[config.mk]
export PLATFORM = ihp-sg13g2
export DESIGN_NAME = movegen_scheduler_flat
export DESIGN_NICKNAME = d
export VERILOG_FILES = /design/src/rtl/movegen_scheduler_if.sv /design/src/rtl/movegen_scheduler.sv /design/src/flat_wrapper.sv
export SDC_FILE = /design/constraint.sdc
export NUM_CORES = 1
export LEC_CHECK = 0
export ABC_CLOCK_PERIOD_IN_PS = 1400
export BUFFER_PORTS_ARGS = -buffer_cell sg13g2_buf_2
export CAP_MARGIN = 10
export CORE_ASPECT_RATIO = 0.7
export CORE_UTILIZATION = 35
export CTS_CLUSTER_DIAMETER = 100
export CTS_CLUSTER_SIZE = 6
export DETAILED_ROUTE_END_ITERATION = 7
export MAX_ROUTING_LAYER = Metal4
export SYNTH_ARGS = -nofsm -noshare
export SYNTH_HDL_FRONTEND = slang
export SYNTH_SLANG_ARGS = --single-unit
export TNS_END_PERCENT = 10
[constraint.sdc]
create_clock -name clk -period 1.4 [get_ports clk]
set_clock_uncertainty 0.05 [all_clocks]
set_input_delay 0.42 -clock clk [delete_from_list [all_inputs] [get_ports clk]]
set_output_delay 0.42 -clock clk [all_outputs]
set_load 0.005 [all_outputs]
[src/rtl/movegen_scheduler_if.sv]
// Square-array side of the move-generation scheduler:
// broadcast reset/done, FIFO read mux and the outgoing move stream.
interface movegen_scheduler_if #(
    parameter int NSQ = 64
);
    localparam int SW = $clog2(NSQ);

    logic            sq_reset;
    logic [NSQ-1:0]  sq_done;
    logic [SW-1:0]   sq_sel;
    logic [NSQ-1:0]  sq_rden;
    logic            sel_empty;
    logic [159:0]    sel_data;
    logic            mv_valid;
    logic [18:0]     mv_data;
    logic            mv_ready;

    modport master (
        output sq_reset, sq_sel, sq_rden, mv_valid, mv_data,
        input  sq_done, sel_empty, sel_data, mv_ready
    );

    modport slave (
        input  sq_reset, sq_sel, sq_rden, mv_valid, mv_data,
        output sq_done, sel_empty, sel_data, mv_ready
    );
endinterface

[src/rtl/movegen_scheduler.sv]
// Sequences one move-generation pass: reset squares, wait for done,
// then drain each square FIFO and unpack 8-slot words into a move stream.
module movegen_scheduler #(
    parameter int NSQ      = 64,
    parameter int RST_CYC  = 2,
    parameter int WAIT_MAX = 255,
    parameter int CNT_W    = 11
) (
    input  logic             clk,
    input  logic             reset,
    input  logic             start,
    output logic             busy,
    output logic [CNT_W-1:0] mv_count,
    output logic             pass_done,
    output logic             timeout,
    movegen_scheduler_if.master bus
);
    localparam int SW = $clog2(NSQ);
    localparam int TW = $clog2(WAIT_MAX + 16);

    typedef enum logic [2:0] {
        S_IDLE, S_RST, S_WAIT, S_SCAN, S_READ, S_UNPK, S_FIN
    } state_t;

    state_t               state_q, state_d;
    logic [TW-1:0]        tmr_q, tmr_d;
    logic [SW-1:0]        sel_q, sel_d;
    logic [7:0][18:0]     word_q, word_d;
    logic [3:0]           rem_q, rem_d;
    logic                 mv_valid_q, mv_valid_d;
    logic [18:0]          mv_data_q, mv_data_d;
    logic [CNT_W-1:0]     mv_count_q, mv_count_d;
    logic                 pass_done_q, pass_done_d;
    logic                 timeout_q, timeout_d;
    logic                 sq_reset_q, sq_reset_d;
    logic                 busy_q, busy_d;

    logic [2:0]           idx;
    logic [18:0]          cur_slot;
    logic                 accept;
    logic                 free;
    logic                 unused_hi;

    assign unused_hi = ^bus.sel_data[159:152];

    always_ff @(posedge clk) begin
        if (reset) begin
            state_q     <= S_IDLE;
            tmr_q       <= '0;
            sel_q       <= '0;
            word_q      <= '0;
            rem_q       <= '0;
            mv_valid_q  <= 1'b0;
            mv_data_q   <= '0;
            mv_count_q  <= '0;
            pass_done_q <= 1'b0;
            timeout_q   <= 1'b0;
            sq_reset_q  <= 1'b0;
            busy_q      <= 1'b0;
        end else begin
            state_q     <= state_d;
            tmr_q       <= tmr_d;
            sel_q       <= sel_d;
            word_q      <= word_d;
            rem_q       <= rem_d;
            mv_valid_q  <= mv_valid_d;
            mv_data_q   <= mv_data_d;
            mv_count_q  <= mv_count_d;
            pass_done_q <= pass_done_d;
            timeout_q   <= timeout_d;
            sq_reset_q  <= sq_reset_d;
            busy_q      <= busy_d;
        end
    end

    always_comb begin
        state_d     = state_q;
        tmr_d       = tmr_q;
        sel_d       = sel_q;
        word_d      = word_q;
        rem_d       = rem_q;
        mv_valid_d  = mv_valid_q;
        mv_data_d   = mv_data_q;
        mv_count_d  = mv_count_q;
        pass_done_d = 1'b0;
        timeout_d   = timeout_q;
        sq_reset_d  = sq_reset_q;
        // rem_q counts slots still to load; the next one is rem_q-1
        idx         = rem_q[2:0] - 3'd1;
        cur_slot    = word_q[idx];
        accept      = mv_valid_q & bus.mv_ready;
        free        = ~mv_valid_q | bus.mv_ready;

        case (state_q)
            S_IDLE: begin
                if (start) begin
                    state_d    = S_RST;
                    tmr_d      = TW'(RST_CYC - 1);
                    mv_count_d = '0;
                    timeout_d  = 1'b0;
                    sq_reset_d = 1'b1;
                end
            end
            S_RST: begin
                if (tmr_q == '0) begin
                    state_d    = S_WAIT;
                    sq_reset_d = 1'b0;
                end else begin
                    tmr_d = tmr_q - 1'b1;
                end
            end
            S_WAIT: begin
                if (&bus.sq_done) begin
                    state_d = S_SCAN;
                    sel_d   = '0;
                end else if (tmr_q == TW'(WAIT_MAX - 1)) begin
                    state_d   = S_SCAN;
                    sel_d     = '0;
                    timeout_d = 1'b1;
                end else begin
                    tmr_d = tmr_q + 1'b1;
                end
            end
            S_SCAN: begin
                if (!bus.sel_empty) begin
                    state_d = S_READ;
                end else if (sel_q == SW'(NSQ - 1)) begin
                    state_d     = S_FIN;
                    pass_done_d = 1'b1;
                end else begin
                    sel_d = sel_q + 1'b1;
                end
            end
            S_READ: begin
                word_d  = bus.sel_data[151:0];
                rem_d   = 4'd8;
                state_d = S_UNPK;
            end
            S_UNPK: begin
                if (free) begin
                    if (accept && mv_count_q != '1) begin
                        mv_count_d = mv_count_q + 1'b1;
                    end
                    if (rem_q == '0) begin
                        mv_valid_d = 1'b0;
                        state_d    = S_SCAN;
                    end else begin
                        rem_d      = rem_q - 1'b1;
                        mv_valid_d = ~cur_slot[18];
                        if (!cur_slot[18]) begin
                            mv_data_d = cur_slot;
                        end else if (rem_q == 4'd1) begin
                            state_d = S_SCAN;
                        end
                    end
                end
            end
            S_FIN: begin
                state_d = S_IDLE;
            end
            default: begin
                state_d = S_IDLE;
            end
        endcase

        busy_d = (state_d != S_IDLE);
    end

    // Read strobe must land in the SCAN cycle itself so data arrives in READ
    always_comb begin
        bus.sq_rden = '0;
        if (state_q == S_SCAN && !bus.sel_empty) begin
            bus.sq_rden[sel_q] = 1'b1;
        end
    end

    assign bus.sq_reset = sq_reset_q;
    assign bus.sq_sel   = sel_q;
    assign bus.mv_valid = mv_valid_q;
    assign bus.mv_data  = mv_data_q;
    assign busy         = busy_q;
    assign mv_count     = mv_count_q;
    assign pass_done    = pass_done_q;
    assign timeout      = timeout_q;
endmodule

[src/flat_wrapper.sv]
// flat-port wrapper written by rule: the top's interface ports become plain ports
module movegen_scheduler_flat 
#(
    parameter int NSQ      = 64,
    parameter int RST_CYC  = 2,
    parameter int WAIT_MAX = 255,
    parameter int CNT_W    = 11
)
  (clk, reset, start, busy, mv_count, pass_done, timeout, bus_sq_reset, bus_sq_sel, bus_sq_rden, bus_mv_valid, bus_mv_data, bus_sq_done, bus_sel_empty, bus_sel_data, bus_mv_ready);
  movegen_scheduler_if #(.NSQ(NSQ)) bus_i ();
  input  logic clk;
  input  logic reset;
  input  logic start;
  output logic busy;
  output logic [CNT_W-1:0] mv_count;
  output logic pass_done;
  output logic timeout;
  output wire logic [$bits(bus_i.sq_reset)-1:0] bus_sq_reset;
  output wire logic [$bits(bus_i.sq_sel)-1:0] bus_sq_sel;
  output wire logic [$bits(bus_i.sq_rden)-1:0] bus_sq_rden;
  output wire logic [$bits(bus_i.mv_valid)-1:0] bus_mv_valid;
  output wire logic [$bits(bus_i.mv_data)-1:0] bus_mv_data;
  input wire logic [$bits(bus_i.sq_done)-1:0] bus_sq_done;
  input wire logic [$bits(bus_i.sel_empty)-1:0] bus_sel_empty;
  input wire logic [$bits(bus_i.sel_data)-1:0] bus_sel_data;
  input wire logic [$bits(bus_i.mv_ready)-1:0] bus_mv_ready;
  assign bus_sq_reset = bus_i.sq_reset;
  assign bus_sq_sel = bus_i.sq_sel;
  assign bus_sq_rden = bus_i.sq_rden;
  assign bus_mv_valid = bus_i.mv_valid;
  assign bus_mv_data = bus_i.mv_data;
  assign bus_i.sq_done = bus_sq_done;
  assign bus_i.sel_empty = bus_sel_empty;
  assign bus_i.sel_data = bus_sel_data;
  assign bus_i.mv_ready = bus_mv_ready;
  movegen_scheduler #(.NSQ(NSQ), .RST_CYC(RST_CYC), .WAIT_MAX(WAIT_MAX), .CNT_W(CNT_W)) u_core (.clk(clk), .reset(reset), .start(start), .busy(busy), .mv_count(mv_count), .pass_done(pass_done), .timeout(timeout), .bus(bus_i));
endmodule
======== Yosys cells after proc, flatten, opt, wreduce, memory -nomap -nowiden ========
Index checks and enable logic that the tools add are counted.
storage, ports and cells
  flip-flop bits (word level) ............. 208
  bits in latches ......................... 0
  memory bits (writable) .................. 0
  ROM bits ................................ 0
  input bits .............................. 229
  logic and storage cells ................. 122
  memories ................................ 0
operators by class
  $add $sub $neg .......................... 6
  multipliers ............................. 0
  div/mod/pow operators ................... 0
  order comparisons ....................... 3
  equal/unequal tests ..................... 21
  shifts and indexed selects .............. 0
  mux-type cells .......................... 42
  bitwise operators ....................... 7
  reductions and logical operators ........ 24
operators with widths
  cell                                                                     number
  64-bit two-way mux                                                       1
  64-bit AND reduction                                                     1
  19-bit binary-select mux with 3-bit select                               1
  9-bit two-way mux                                                        4
  11-bit two-way mux                                                       3
  3-bit two-way mux                                                        10
  9-bit one-hot mux with 3 select lines                                    1
  6-bit two-way mux                                                        4
  11-bit one-hot mux with 2 select lines                                   1
  19-bit two-way mux                                                       1
  3-bit one-hot mux with 6 select lines                                    1
  4-bit AND reduction                                                      4
  2-bit inequality test, second input constant                             7
  6-bit one-hot mux with 2 select lines                                    1
  11-bit by 1-bit adder with 11-bit output, second input constant          1
  11-bit inequality test, second input constant                            1
  2-bit nonzero test                                                       5
  9-bit by 1-bit adder with 9-bit output, second input constant            1
  9-bit by 8-bit equality test with 1-bit output, second input constant    1
  9-bit zero test                                                          1
  9-bit by 1-bit subtractor with 9-bit output, second input constant       1
  1-bit two-way mux                                                        8
  4-bit two-way mux                                                        2
  2-bit by 1-bit inequality test with 1-bit output, second input constant  4
  27 further kinds                                                         38

======== Longest topological paths before layout ========
Gate-level depths: netlist of the first run.
  depth after elaboration ................. 8
  depth in mapped cells ................... 9
  depth with buffers taken out ............ 6

======== Worst setup path before layout of the first run ========
OpenSTA, ideal clock, no wires.
  path type ............................... input-to-reg
  start ................................... in bus_sq_done[33]
  end ..................................... reg u_core.sel_q[2], in the netlist u_core.bus.sq_sel[2]
  setup time .............................. 0.126 ns
  arrival ................................. 1.313 ns
  data required time ...................... 1.224 ns
  slack ................................... -0.089 ns
  stages on the path ...................... 7
  buffers on the path ..................... 1
  path through ............................ nand4_1 nor4_2 nand4_1 o21ai_1 buf_4 mux2_1 a21oi_1
on the way
  longest elaborated chain between the ends .. 3
  elaborated cells on any way between the ends .. 5
ends and longest elaborated chain
  item                                                                                                    RTL line                  source
  from (decl)                                                                                             flat_wrapper.sv:23        input wire logic [$bits(bus_i.sq_done)-1:0] bus_sq_done;
  64-bit AND reduction (*)                                                                                movegen_scheduler.sv:113  if (&bus.sq_done) begin
  3-bit by 1-bit inequality test with 1-bit output (no source line) or 6-bit two-way mux (tied branches)  n/a
  4-bit AND reduction (no source line) or 6-bit one-hot mux with 2 select lines (tied branches)           n/a
  to (signal assigned)                                                                                    movegen_scheduler.sv:63   sel_q <= sel_d;
  to (decl)                                                                                               movegen_scheduler.sv:27   logic [SW-1:0] sel_q, sel_d;
Every way passes the cells marked *; elsewhere a longest branch is shown, timed or not.
A chain may end at the register's enable or synchronous reset.

======== Final worst setup path of the first run ========
  start ................................... reg u_core.state_q[1]
  end ..................................... out bus_sq_rden[60]
on the way
  longest elaborated chain between the ends .. 3
ends and longest elaborated chain
  item                                            RTL line                  source
  from (decl)                                     movegen_scheduler.sv:25   state_t state_q, state_d;
  from (signal assigned)                          movegen_scheduler.sv:61   state_q <= state_d;
  3-bit by 2-bit equality test with 1-bit output  movegen_scheduler.sv:172  if (state_q == S_SCAN && !bus.sel_empty) begin
  1-bit logical AND                               movegen_scheduler.sv:172
  64-bit two-way mux                              movegen_scheduler.sv:172
  to (decl)                                       flat_wrapper.sv:20        output wire logic [$bits(bus_i.sq_rden)-1:0] bus_sq_rden;
No other way between the ends.

==> impl_metrics.env, run 1 <==
export IMPL_initial_core_util_pct=35.60
export IMPL_final_cell_mix="buf_2 (368), nand2_1 (322), tiehi (208)"
export IMPL_status="complete, but fails checks"
export IMPL_first_global_vias=11560
export IMPL_dieArea_mm2=0.07759
export IMPL_die_h_um=238.4
export IMPL_min_period_ns=1.661
export IMPL_startpoint_type="flop"
export IMPL_synth_compound_area_share_pct=10.14
export IMPL_grt_first_pass_wirelength_mm=82.33
export IMPL_fin_ws_ns=-0.2612
export IMPL_hold_viol_final=0
export IMPL_coreArea_mm2=0.05808
export IMPL_grt_max_degree=9
export IMPL_place_area_mm2=0.02642
export IMPL_dp_slack_ns=-0.3688
export IMPL_cts_buffer_depth=3
export IMPL_rsz0062_at_grt="yes"
export IMPL_die_x_um=325.5
export IMPL_viasPerCell=5.440
export IMPL_yosys_area_share_simple_pct=25.83
export IMPL_finalSetupViolCount=105
export IMPL_hpwlAfterDp_mm=45.16
export IMPL_clk_pin_slew_ns=0.02
export IMPL_wl_per_cell_um=28.08
export IMPL_synth_cells=1276
export IMPL_path_class="reg -> out"
export IMPL_violations="setup timing"
export IMPL_tightest_slew_ns=0.2850
export IMPL_cts_tree="done"
export IMPL_cts_sinks=208
export IMPL_syn_cell_area_mm2=0.02068
export IMPL_antenna_found_initial=0
export IMPL_postSynthAreaPerCell_um2=16.20
export IMPL_max_stage_delay_ns=0.19
export IMPL_synth_comb_area_leader="simple AND/OR/NAND/NOR gates"
export IMPL_clockRootBuffer="buf_16"
export IMPL_drv_slew=0
export IMPL_arrival_ns=1.19
export IMPL_hold_buffers=0
export IMPL_place_congestion=0.7772
export IMPL_drive_gt1_share_pct=29.66
export IMPL_numCtsBuffers=44
export IMPL_slew_headroom_pct=88.63
export IMPL_end_kind="output pin"
export IMPL_ant_nets=0
export IMPL_worst_hold_slack_ns=0.2418
export IMPL_fin_area_mm2=0.02915
export IMPL_critPathMostFrequentCell="buf_2"
export IMPL_muxShareOfSynthArea_pct=8.723
export IMPL_vias=10670
export IMPL_fmax_ghz=0.6020
export IMPL_yosysWarnings=1
export IMPL_firstDrtPassIters=5
export IMPL_yosysUniqueCellTypes=38
export IMPL_numPortBuffers=324
export IMPL_drt_iter0_drc=528
export IMPL_path_buf_inv=3
export IMPL_ios=334
export IMPL_drv_fanout=0
export IMPL_antennaDiodeCount=0
export IMPL_p_leak_nw=1999
export IMPL_htree_levels=3
export IMPL_track_usage_pct=12.52
export IMPL_clock_latency_ns=0.26
export IMPL_finalNetCount=2187
export IMPL_synth_seq_cells=208
export IMPL_drc=0
export IMPL_maxCapViolCount=0
export IMPL_worstPathRequired_ns=0.93
export IMPL_synthXorXnorAreaFrac_pct=0.07020
export IMPL_rows=53
export IMPL_cp_slowest_cell="dfrbpq_2"
export IMPL_power_density_mw_per_mm2=611.1
export IMPL_cp_top_family="simple AND/OR/NAND/NOR gates"
export IMPL_cp_max_fo=7
export IMPL_mostFrequentLayoutCell="buf_2"
export IMPL_peakVddDrop_uv=11540
export IMPL_seq_area_frac_synth_pct=49.28
export IMPL_period_share_pct=118.7
export IMPL_tap_cells=0
export IMPL_crit_path_cell_trace="nand3b_1 -> buf_2 -> nor3_2 -> nand3_1 -> buf_8 -> nor2_2 -> buf_2"
export IMPL_finalWirelength_mm=55.09
export IMPL_min_path_type="reg -> reg"
export IMPL_area_growth_syn_to_layout_pct=40.97
export IMPL_gr_total_overflow=0
[cell usage after synthesis, drive strengths merged]
cell type,n,area share (%)
inv,20,0.53
nand2b,12,0.55
nor2b,37,1.6
mux4,34,6.3
and3,9,0.55
a22oi,9,0.47
or2,8,0.35
nand3b,7,0.43
nand2,333,12
nand4,29,1.5
or3,2,0.12
tielo,1,0.035
nor3,36,2.1
a221oi,2,0.14
nor2,117,4.1
nor4,13,0.84
or4,2,0.14
a21o,9,0.55
o21ai,18,0.79
dfrbpq,208,49
nand3,26,1.1
mux2,28,2.5
buf,116,5.4
xnor2,1,0.070
and2,10,0.44
tiehi,1,0.035
a21oi,186,8.2
and4,2,0.14
[flip-flops by register name, indices dropped and copies added, names as in the netlist]
name and cells:
u_core.bus.mv_data 18, u_core.bus.mv_valid 1, u_core.bus.sq_reset 1, u_core.bus.sq_sel 6
u_core.busy 1, u_core.mv_count 11, u_core.pass_done 1, u_core.rem_q 4
u_core.state_q 3, u_core.timeout 1, u_core.tmr_q 9, u_core.word_q 152
[cells by family after synthesis]
| group | Yosys count |
|---|---|
| other | 2 |
| AO/OA/AOI/OAI | 224 |
| AND/OR/NAND/NOR | 643 |
| multiplexers | 62 |
| buffers and inverters | 136 |
| flip-flops | 208 |
| XOR/XNOR | 1 |
[worst reg2reg max path, delay by kind of cell, from the launching register on]
family,cells,stage delay [ns]
flip-flops,1,0.18
AND/OR/NAND/NOR,5,0.76
buffers and inverters,3,0.37
[report_power, final]
part / switching [mW] / total [mW] / internal (mW)
registers: 0.123 / 8.56 / 8.43
clock network: 2.11 / 7.20 / 5.08
logic: 1.10 / 2.06 / 0.957
[metrics by stage]
stage	total power, mW	TNS [ns]	utilization, %	std cells
6_report	17.81	-16.66	50.18	1962
5_1_grt	18.36	-28.69	50.18	1962
4_1_cts	17.80	-16.77	49.70	1962
3_5_place_dp	10.56	-12.00	45.49	1910
3_3_place_gp	10.52	-9.422	45.46	1908
2_1_floorplan	9.926	-0.2216	-	1483
[repair_timing]
item                                    4_1_cts  5_1_grt
gates resized for setup                      53       51
pin swaps                                    10       10
endpoints found under the setup margin      107      198
setup buffers                                 2        0
[final timing paths]
kind                                  start                                 end  slack, ns  depth (start not counted)
max            u_core.state_q[1]$_SDFF_PP0_                     bus_sq_rden[60]      -0.26                          7
min          u_core.word_q[15]$_SDFFE_PP0P_      u_core.word_q[15]$_SDFFE_PP0P_       0.24                          2
max reg2reg    u_core.state_q[1]$_SDFF_PP0_  u_core.bus.mv_data[0]$_SDFFE_PP0P_      -0.08                          8
min reg2reg  u_core.word_q[15]$_SDFFE_PP0P_      u_core.word_q[15]$_SDFFE_PP0P_       0.24                          2
[final cells by class]
class	instances	area [um^2]
clock buffer	49	2223
clock inverter	1	7.258
fill	3336	28930
inverter	20	108.9
multi-input combinational	930	9542
sequential	208	10200
tie	209	1517
timing repair buffer	545	5552
[routing by layer]
metal,up-vias,track usage [%],wire length (um)
Metal1,5675,-,-
Metal2,4841,20.19,27370
Metal3,157,16.31,26800
Metal4,0,0.01648,926
Metal5,-,-,0
Power figures use the tool's default switching activity.
==> inputs of run 2 (changes only) <==
SKIP_CTS_REPAIR_TIMING = 1   (was unset)
==> run 2 against run 1 <==
  * First-iteration DRC count down 5.1%
  * Worst hold slack about the same
  * Highest routed layer unchanged
  * Power down 0.17%
  * Combinational power down 2%
  * Non-clock buffer count down 1
  * Sequential power about the same
  * The flow still finishes with violations (setup timing)
  * Critical path depth up 1
  * Critical path type unchanged
  * Final area down 0.57%
  * Routed wire length down 0.95%
==> impl_metrics.env, run 2 (synthesis results as in run 1) <==
export IMPL_status="complete, but fails checks"
export IMPL_violations="setup timing"
export IMPL_max_stage_delay_ns=0.19
export IMPL_rsz0062_at_grt="yes"
export IMPL_cts_tree="done"
export IMPL_power_total_mw=17.78
export IMPL_fmax_ghz=0.5924
export IMPL_clock_latency_ns=0.26
export IMPL_cp_max_fo=8
export IMPL_antennaDiodeCount=0
export IMPL_grt_use_metal2_pct=20.03
export IMPL_initial_core_util_pct=35.60
export IMPL_metal4_usage_pct=0.01648
export IMPL_die_x_um=325.5
export IMPL_area_growth_syn_to_layout_pct=40.16
export IMPL_end_kind="output pin"
export IMPL_hpwlAfterDp_mm=45.16
export IMPL_place_congestion=0.7772
export IMPL_finalNetCount=2186
export IMPL_startpoint_type="flop"
export IMPL_dpl_cell_count=1910
export IMPL_first_global_vias=11560
export IMPL_dieArea_mm2=0.07759
export IMPL_maxCapViolCount=0
export IMPL_grt_busiest_layer="Metal2"
export IMPL_timing_critical_path_from="u_core.state_q[0]$_SDFF_PP0_"
export IMPL_stdcell_count=1961
export IMPL_tap_cells=0
export IMPL_ios=334
export IMPL_cts_buffer_depth=3
export IMPL_worstPathRequired_ns=0.93
export IMPL_fin_ws_ns=-0.2880
export IMPL_critPathMostFrequentCell="buf_2"
export IMPL_drc=0
export IMPL_arrival_ns=1.22
export IMPL_fin_area_mm2=0.02898
export IMPL_regMostFlops="u_core.word_q"
export IMPL_tightest_slew_ns=0.2789
export IMPL_final_cell_mix="buf_2 (367), nand2_1 (327), tiehi (208)"
export IMPL_grt_first_pass_wirelength_mm=81.99
export IMPL_slew_headroom_pct=88.88
export IMPL_peakVddDrop_uv=11540
export IMPL_path_class="reg -> out"
export IMPL_min_period_ns=1.688
export IMPL_p_leak_nw=2006
export IMPL_grt_use_metal3_pct=16.31
export IMPL_cts_sinks=208
export IMPL_min_path_type="reg -> reg"
export IMPL_drive_gt1_share_pct=28.05
export IMPL_crit_path_cell_trace="nand3b_1 -> buf_2 -> nor3_2 -> buf_2 -> nand2_2 -> buf_8 -> nor2_1 -> buf_2"
export IMPL_period_share_pct=120.6
export IMPL_setup_worst_path_end="bus_sq_rden[18]"
export IMPL_drt_iter0_drc=501
export IMPL_clk_pin_slew_ns=0.02
export IMPL_reg2reg_from="u_core.state_q[2]$_SDFF_PP0_"
export IMPL_finalSetupViolCount=89
export IMPL_firstDrtPassIters=5
export IMPL_drv_slew=0
export IMPL_power_density_mw_per_mm2=613.5
export IMPL_htree_levels=3
export IMPL_coreArea_mm2=0.05808
export IMPL_reg2reg_to="u_core.bus.mv_data[2]$_SDFFE_PP0P_"
export IMPL_finalWirelength_mm=54.57
export IMPL_gr_total_overflow=0
export IMPL_rows=53
export IMPL_die_h_um=238.4
export IMPL_tns_ns=-15.82
export IMPL_cp_slowest_cell="dfrbpq_2"
export IMPL_numCtsBuffers=44
export IMPL_hold_viol_final=0
export IMPL_antenna_found_initial=0
export IMPL_grt_max_degree=9
export IMPL_largest_reg_flops=152
export IMPL_numPortBuffers=324
export IMPL_mostFrequentLayoutCell="buf_2"
export IMPL_drv_fanout=0
export IMPL_vias=10680
export IMPL_ant_nets=0
export IMPL_dp_slack_ns=-0.3688
export IMPL_viasPerCell=5.444
export IMPL_reg2reg_depth=8
export IMPL_clockRootBuffer="buf_16"
export IMPL_place_area_mm2=0.02642
export IMPL_track_usage_pct=12.47
export IMPL_ff2ff_setup_slack_ns=-0.02
export IMPL_wl_per_cell_um=27.83
run 2: area by class of cell:
cell class,instances,area [um^2]
fillers,3347,29100
repair buffers,544,5494
tie cells,209,1517
clock inverters,1,7.258
flip-flops and latches,208,10200
multi-input cells,930,9433
inverters,20,108.9
clock buffers,49,2223
run 2: power breakdown:
group	switching, mW	total [mW]	internal [mW]
sequential	0.127	8.56	8.43
clock	2.12	7.20	5.08
combinational	1.09	2.02	0.933
run 2: worst max-delay path: cells and delay by family (launching register included):
family        cells  cell delay, ns
buf+inv           4            0.42
simple gates      4            0.34
flops             1            0.19
run 2: worst min path at each step:
stage / from / to / slack, ns / depth (start not counted)
after detailed placement: u_core.word_q[34]$_SDFFE_PP0P_ / u_core.word_q[34]$_SDFFE_PP0P_ / 0.24 / 2
after CTS: bus_sel_data[50] / u_core.word_q[50]$_SDFFE_PP0P_ / 0.24 / 3
after global routing: bus_sel_data[121] / u_core.word_q[121]$_SDFFE_PP0P_ / 0.25 / 3
final: u_core.word_q[15]$_SDFFE_PP0P_ / u_core.word_q[15]$_SDFFE_PP0P_ / 0.24 / 2
after floorplan: u_core.timeout$_SDFFE_PP0P_ / u_core.timeout$_SDFFE_PP0P_ / 0.22 / 2
after global placement: u_core.word_q[141]$_SDFFE_PP0P_ / u_core.word_q[141]$_SDFFE_PP0P_ / 0.23 / 2
run 2: metrics by stage:
step | hold slack, ns | utilization, %
after floorplan | 0.2244 | -
after global placement | 0.2328 | 45.46
after detailed placement | 0.2383 | 45.49
after CTS | 0.2391 | 49.33
after global routing | 0.2496 | 49.90
final | 0.2418 | 49.90
run 2: routing by layer:
| metal | routed length (um) | share of wire, % | up-vias |
|---|---|---|---|
| Metal2 | 27040 | 50 | 4852 |
| Metal3 | 26730 | 49 | 148 |
| Metal5 | 0 | 0 | - |
| Metal4 | 802 | 1.5 | 0 |
| Metal1 | - | - | 5675 |
